[src/rtl/register_file_r7_pkg.sv]
// Shared definitions for the architectural register file and its scoreboard.
package register_file_r7_pkg;

   localparam int DATA_W     = 16;
   localparam int REG_ADDR_W = 3;
   localparam int GPR_COUNT  = 7;

   typedef logic [REG_ADDR_W-1:0] reg_addr_t;

   localparam reg_addr_t R7_IDX = 3'd7;

endpackage

[src/rtl/register_file_r7_scoreboard.sv]
// Pending-write scoreboard for R0..R6: a reserve sets a bit, a write-back clears it,
// and the busy lookup can hide a register whose data is being forwarded this cycle.
module rf_scoreboard #(
   parameter bit BYPASS = 1'b1
) (
   input  logic       clk,
   input  logic       reset,
   input  logic       reserve_en,
   input  logic [2:0] reserve_addr,
   input  logic       clear_en,
   input  logic [2:0] clear_addr,
   input  logic [2:0] a1,
   input  logic [2:0] a2,
   output logic       busy1,
   output logic       busy2
);
   import register_file_r7_pkg::*;

   logic [GPR_COUNT-1:0] pending;

   // The set is applied after the clear so a freshly issued producer wins.
   always_ff @(posedge clk) begin
      if (reset) begin
         pending <= '0;
      end else begin
         if (clear_en && (clear_addr != R7_IDX)) pending[clear_addr] <= 1'b0;
         if (reserve_en && (reserve_addr != R7_IDX)) pending[reserve_addr] <= 1'b1;
      end
   end

   function automatic logic lookup(
      input reg_addr_t            a,
      input logic [GPR_COUNT-1:0] pend,
      input logic                 clr_en,
      input reg_addr_t            clr_addr,
      input logic                 rsv_en,
      input reg_addr_t            rsv_addr
   );
      logic hit;
      logic fwd;
      logic rsv;
      hit = (a != R7_IDX) && pend[a];
      fwd = BYPASS && clr_en && (clr_addr == a) && (a != R7_IDX);
      rsv = rsv_en && (rsv_addr == a);
      return hit && !(fwd && !rsv);
   endfunction

   assign busy1 = lookup(a1, pending, clear_en, clear_addr, reserve_en, reserve_addr);
   assign busy2 = lookup(a2, pending, clear_en, clear_addr, reserve_en, reserve_addr);

endmodule

[src/rtl/register_file_r7.sv]
// Eight-entry register file: R0..R6 written from write-back, R7 (PC) loaded separately,
// two combinational read ports with optional write-to-read forwarding and hazard flags.
module register_file_r7 #(
   parameter int                               DATA_W   = register_file_r7_pkg::DATA_W,
   parameter bit                               BYPASS   = 1'b1,
   parameter logic [DATA_W-1:0]                R7_RESET = '0
) (
   input  logic              clk,
   input  logic              reset,
   input  logic [2:0]        rf_a1,
   input  logic [2:0]        rf_a2,
   output logic [DATA_W-1:0] rf_d1,
   output logic [DATA_W-1:0] rf_d2,
   input  logic [2:0]        rf_a3_in,
   input  logic [DATA_W-1:0] rf_d3_in,
   input  logic              rf_d3_write_wb_in,
   input  logic [DATA_W-1:0] d_R7_in,
   input  logic              r7_write_en,
   output logic [DATA_W-1:0] pc_out,
   input  logic              sb_reserve_en,
   input  logic [2:0]        sb_reserve_addr,
   output logic              busy1,
   output logic              busy2
);
   import register_file_r7_pkg::*;

   logic [DATA_W-1:0] gpr [GPR_COUNT];
   logic [DATA_W-1:0] r7;
   logic              gpr_we;

   // A GPR write aimed at R7 is dropped; R7 only changes through d_R7_in.
   assign gpr_we = rf_d3_write_wb_in && (rf_a3_in != R7_IDX);

   always_ff @(posedge clk) begin
      if (reset) begin
         for (int i = 0; i < GPR_COUNT; i++) gpr[i] <= '0;
         r7 <= R7_RESET;
      end else begin
         if (gpr_we) gpr[rf_a3_in] <= rf_d3_in;
         if (r7_write_en) r7 <= d_R7_in;
      end
   end

   always_comb begin
      rf_d1 = (rf_a1 == R7_IDX) ? r7 : gpr[rf_a1];
      if (BYPASS && gpr_we && (rf_a1 == rf_a3_in)) rf_d1 = rf_d3_in;
   end

   always_comb begin
      rf_d2 = (rf_a2 == R7_IDX) ? r7 : gpr[rf_a2];
      if (BYPASS && gpr_we && (rf_a2 == rf_a3_in)) rf_d2 = rf_d3_in;
   end

   assign pc_out = r7;

   rf_scoreboard #(
      .BYPASS(BYPASS)
   ) u_scoreboard (
      .clk         (clk),
      .reset       (reset),
      .reserve_en  (sb_reserve_en),
      .reserve_addr(sb_reserve_addr),
      .clear_en    (rf_d3_write_wb_in),
      .clear_addr  (rf_a3_in),
      .a1          (rf_a1),
      .a2          (rf_a2),
      .busy1       (busy1),
      .busy2       (busy2)
   );

endmodule

[config.mk]
export PLATFORM = asap7
export DESIGN_NAME = register_file_r7
export DESIGN_NICKNAME = d
export VERILOG_FILES = /design/src/rtl/register_file_r7_pkg.sv /design/src/rtl/register_file_r7_scoreboard.sv /design/src/rtl/register_file_r7.sv
export SDC_FILE = /design/constraint.sdc
export NUM_CORES = 1
export LEC_CHECK = 0
export BUFFER_PORTS_ARGS = -buffer_cell BUFx2_ASAP7_75t_R
export CAP_MARGIN = 10
export CELL_PAD_IN_SITES_DETAIL_PLACEMENT = 0
export CELL_PAD_IN_SITES_GLOBAL_PLACEMENT = 1
export CORE_ASPECT_RATIO = 1.1
export CORE_MARGIN = 3
export CORE_UTILIZATION = 42
export CORNER = TC
export CTS_CLUSTER_DIAMETER = 20
export CTS_CLUSTER_SIZE = 28
export DETAILED_ROUTE_END_ITERATION = 12
export GPL_ROUTABILITY_DRIVEN = 0
export PLACE_DENSITY = 0.83
export SYNTH_ARGS = -nofsm -noshare
export SYNTH_HDL_FRONTEND = slang
export SYNTH_SLANG_ARGS = --single-unit
[constraint.sdc]
# times in ps, capacitances in fF
create_clock -name clk -period 215 [get_ports clk]
set_input_delay 10.75 -clock clk [delete_from_list [all_inputs] [get_ports clk]]
set_output_delay 10.75 -clock clk [all_outputs]
set_load 0.5 [all_outputs]
[Yosys cells after proc, flatten, opt, wreduce, memory -nomap -nowiden]
Memories as Yosys holds them, arrays and structs flattened.
Index checks and enable logic that the tools add are counted.
Cells by class
  add/subtract/negate cells: 0
  multiply operators: 0
  divide/modulo/power cells: 0
  magnitude comparators: 6
  equality and inequality tests: 12
  shift operators: 0
  muxes and demuxes: 23
  bitwise logic cells: 3
  reductions and logical operators: 23
Operators by type and width (number)
  $mux W16: 5
  $mux W7: 3
  $eq A3 B3 Y1: 6
  $logic_and A1 B1 Y1: 18
  $lt A3 B4 Y1 const B: 4
  $reduce_or A16 Y1: 1
  $ne A3 B3 Y1 const B: 4
  $mux W1: 10
  $and A7 B7 Y7: 1
  $not A7 Y7: 1
  $or A7 B7 Y7: 1
  $bmux W1 S3: 2
  $demux W1 S3: 2
  $eq A3 B3 Y1 const B: 2
  $ge A3 B1 Y1 const B: 2
  $logic_not A1 Y1: 4
  $mux W3: 1
Storage, ports and cells
  flip-flop bits (word level): 23
  latch bits: 0
  memory bits (writable): 112
  bits in read-only memories: 0
  bits of input ports: 49
  output and inout bits: 50
  word-level logic and storage cells: 70
  memories kept: 1
Memories
  gpr: words 7, width 16, rd ports 2, clocked after Yosys merged registers in 0, write ports 7, line register_file_r7.sv:27  | logic [DATA_W-1:0] gpr [GPR_COUNT];

[Logic depth before layout (Yosys ltp)]
  word-level depth: 10
  gate-level depth with buffers: 8
  depth with buffers taken out: 5

[Hierarchy]
From an unflattened synthesis, not the netlist that was laid out.
Second synthesis, totals
  cells, all modules: 1103
  area total of the unflattened synthesis: 129.820 um2
Modules (own cells, without submodules)
  register_file_r7: instances 1, cells each 1010, area each 119.089 um2, seq. area each 37.325 um2
  rf_scoreboard: instances 1, cells each 93, area each 10.731 um2, seq. area each 2.041 um2

[Worst setup path before layout]
No wires, ideal clock.
  path kind: input port to output port
  start: input port rf_a2[0]
  end: output port rf_d2[10]
  arrival: 201.3 ps
  data required time: 204.2 ps
  slack: 3.0 ps
  cell stages on the path: 7
  path buffers: 2
  cell sequence: BUFx4f > XOR2x2 > OR3x1 > OR2x6 > BUFx12f > OA211x2 > AO21x2
On the way
  longest elaborated chain between the ends: 3
  elaborated cells between the ends (all ways): 6
  those cells by class: 2 x eq/ne; 2 x mux; 1 x reduce/logical; 1 x memory
Ends and longest elaborated chain
  start: declaration: line register_file_r7.sv:11  | input logic [2:0] rf_a2,
  $mem_v2 Z7 W16 (tied with other cells)
  $mux W16 / $logic_and A1 B1 Y1 (equally long branches): line register_file_r7.sv:50, register_file_r7.sv:51
  $mux W16 (*): line register_file_r7.sv:51  | if (BYPASS && gpr_we && (rf_a2 == rf_a3_in)) rf_d2 = rf_d3_in;
  end: declaration: line register_file_r7.sv:13  | output logic [DATA_W-1:0] rf_d2,
Every way passes the cells marked *; elsewhere a longest branch is shown, timed or not.

==> run_results.csv <==
group,metric,value,unit
outcome,outcome,"finished, violations left",
outcome,violations,"negative setup slack",
cells_and_area,drive_above_1_share,47.2,%
cts,cts_tree,"built",
drt,wl,4.08,mm
timing,setup_ws,-116,ps
cts,cts_buffer_depth,2,
logic_synthesis,syn_area_per_cell,0.119,um2
timing,report.final.slew_viol_count,0,
power,p_sw,614,uW
power,cellInternalPower,1.51,mW
power,seq_power_share,37.0,%
die,pin_count,99,
global_route,grt_pass1_vias,10300,
power,clkPwrFrac,39.7,%
cts,cts-root-buf,"BUFx4",
cts,clk_latency,85,ps
die,placementRows,66,
logic_synthesis,synth.largest_area_cell,"DFFHQNx1",
timing,skew,0,ps
critical_path,path_class,"reg -> out",
timing,fmax,3.02,GHz
logic_synthesis,synthArstFlopShare,0,%
logic_synthesis,netlist_area,127,um2
die,die_area,546,um2
critical_path,r2r_cells,5,
logic_synthesis,ys_ff_latch,135,
cts,clk_pin_slew,17,ps
drt,drc_errors,0,
logic_synthesis,yosysSeqAreaShare,31.1,%
cells_and_area,final_area,162,um2
logic_synthesis,syn_nets,1113,
timing,min_period,331,ps
cells_and_area,area_growth,28.2,%
critical_path,reg2reg_to,"gpr[1][6]",
power,vdd_drop_max,0.00477,V
drt,route.m3.wl,2.01,mm
timing,slew-limit-headroom,68.8,%
power,power_frac_comb,23.2,%
worst_hold_path,hold_end,"pc_out[14]",
drt,wl_per_cell,2.70,um
placement,io_buffers,98,
global_route,grt_pass1_wl,5.93,mm
critical_path,critPathRequiredTime,204,ps
power,p_per_area,13100,nW/um2
timing,worstMarginPinSlew,99.7,ps
cts,cts_made_buffers,17,
critical_path,crit_arrival,321,ps
worst_hold_path,min-delay-start,"r7_write_en",
cells_and_area,final_cell_mix,"BUFx2 (180), BUFx3 (160), DFFHQNx1 (135)",
timing,fin_crit_sh,154,%
timing,fin_tns_setup,-3314,ps
drt,drtAntennaViolNets,0,
die,start_util,43.0,%
timing,rsz0062_at_grt,"true",
power,p_leak,161,nW
cts,cts_num_sinks,135,
die,die_w,22.6,um
drt,drt_iter0_drc,309,
critical_path,cp_max_fo,3,
drt,m2_length,1.35,mm
cells_and_area,finish.net_count,1415,
cells_and_area,final_util,55.1,%
die,die_h,24.2,um
drt,vias_per_cell,7.73,
logic_synthesis,yosys_warnings,2,
critical_path,crit_path_start_kind,"flip-flop",
global_route,grt_max_degree,45,
logic_synthesis,synthFlopType,"DFFHQNx1",
worst_hold_path,hold_class,"in -> reg",
logic_synthesis,synthDistinctLibCells,34,
die,core,294,um2
global_route,grtUsageTotal,8.76,%
drt,vias,11700,
placement,placed_cell_area,144,um2
logic_synthesis,netlist.area_leader.share,31.1,%
timing,setup_viol,34,
drt,drtPass1Iterations,4,
timing,finalHoldViolCount,0,
power,switching_share,28.9,%
drt,route.m4.wl,561,um
cells_and_area,antenna_cells,0,
run,drv_cap,0,
worst_hold_path,min_path_cells,3,
power,finalPower,2.13,mW
logic_synthesis,synth.area.top_cells,"DFFHQNx1 (31%), OA211x2 (12%), OAI21x1 (9.7%)",
logic_synthesis,postSynthCellCount,1064,
cells_and_area,layout_commonest_cell,"BUFx2",
global_route,overflow,0,
placement,hpwl,2.89,mm
critical_path,r2r-start,"gpr[1][6]",
critical_path,endpoint_kind,"output port",
cts,cts_max_level,4,
critical_path,rrSetupSlack,44,ps
layout make-up:
cell class,instances,area [um2]
clock inverter,11,1.84
clock buffer,21,4.56
inverter,116,5.19
sequential,135,39.4
timing repair buffer,381,33.5
fill,1521,132
tap,132,3.85
multi-input combinational,715,73.9
state kept, by name (all words and copies together), names as in the netlist:
signal                flops
gpr                     112
pc_out                   16
u_scoreboard.pending      7
how the worst max path moves through the flow:
stage | start | to | slack [ps] | depth (start not counted)
floorplan | rf_a2[0] | rf_d2[10] | 3 | 7
detailed placement | rf_a3_in[0] | gpr[1][3] | -41 | 7
CTS | gpr[1][4] | rf_d1[4] | -114 | 7
finish | gpr[1][4] | rf_d1[4] | -116 | 7
global placement | rf_a3_in[0] | gpr[1][2] | -40 | 7
global route | gpr[1][4] | rf_d1[4] | -124 | 7
stage by stage:
step                hold WS [ps]  instances  setup slack, ps
floorplan                   17.7       1064             2.98
global placement            47.1       1328            -39.9
detailed placement          48.0       1328            -40.8
CTS                        0.708       1500             -114
global route               0.729       1511             -124
finish                      3.67       1511             -116
critical path, stage by stage (launching register included):
cell and delay (ps):
DFFHQNx1 66, BUFx3 26, NAND2x1 9, OA211x2 37, OR3x1 32, OA21x2 21, OA22x2 26, BUFx3 17
kinds of logic (layout without fill, tap and decap cells):
kind of cell	count (synthesis)	in the layout	synth area share, %
and+or+nand+nor	311	311	21.9
AOI/OAI and AO/OA	392	392	35.0
buffers and inverters	214	529	10.5
xor gates and xnor gates	12	12	1.54
DFF	135	135	31.1
Yosys cell counts, types with 5 or more instances:
cell type	n
AND3x1	12
AO22x1	5
NOR2x1	17
OR4x1	6
OA21x2	47
BUFx3	14
OAI21x1	105
DFFHQNx1	135
OA22x2	16
AOI21x1	11
OR3x1	121
BUFx6f	5
AND2x2	20
XNOR2x2	6
BUFx4f	6
BUFx2	72
INVx1	115
AO21x1	59
OA211x2	127
NAND2x1	125
OAI22x1	16
power by group through the flow:
stage | clock, mW | sequential, mW | combinational, mW
after floorplan | 0 | 0.813 | 0.290
after global placement | 0 | 0.813 | 0.430
after detailed placement | 0 | 0.813 | 0.430
after CTS | 0.843 | 0.788 | 0.486
after global routing | 0.868 | 0.787 | 0.511
final | 0.844 | 0.787 | 0.494
metal layers:
metal | GRT usage (%) | vias up | part of all wire (%)
M1 | - | 4310 | -
M2 | 19.0 | 6318 | 33
M3 | 18.2 | 925 | 49
M4 | 2.71 | 120 | 14
M5 | 2.34 | 0 | 3.8
M6 | 0 | 0 | 0
M7 | 0 | - | 0
what timing repair did:
item	in CTS	in global routing
endpoints found under the hold margin	135	1
cloned	0	0
setup endpoints to repair	39	42
gates resized for setup	38	10
pin swaps	101	57
setup buffers	16	12
hold buffers	124	1
No activity file was read; power rests on OpenSTA's default activity.
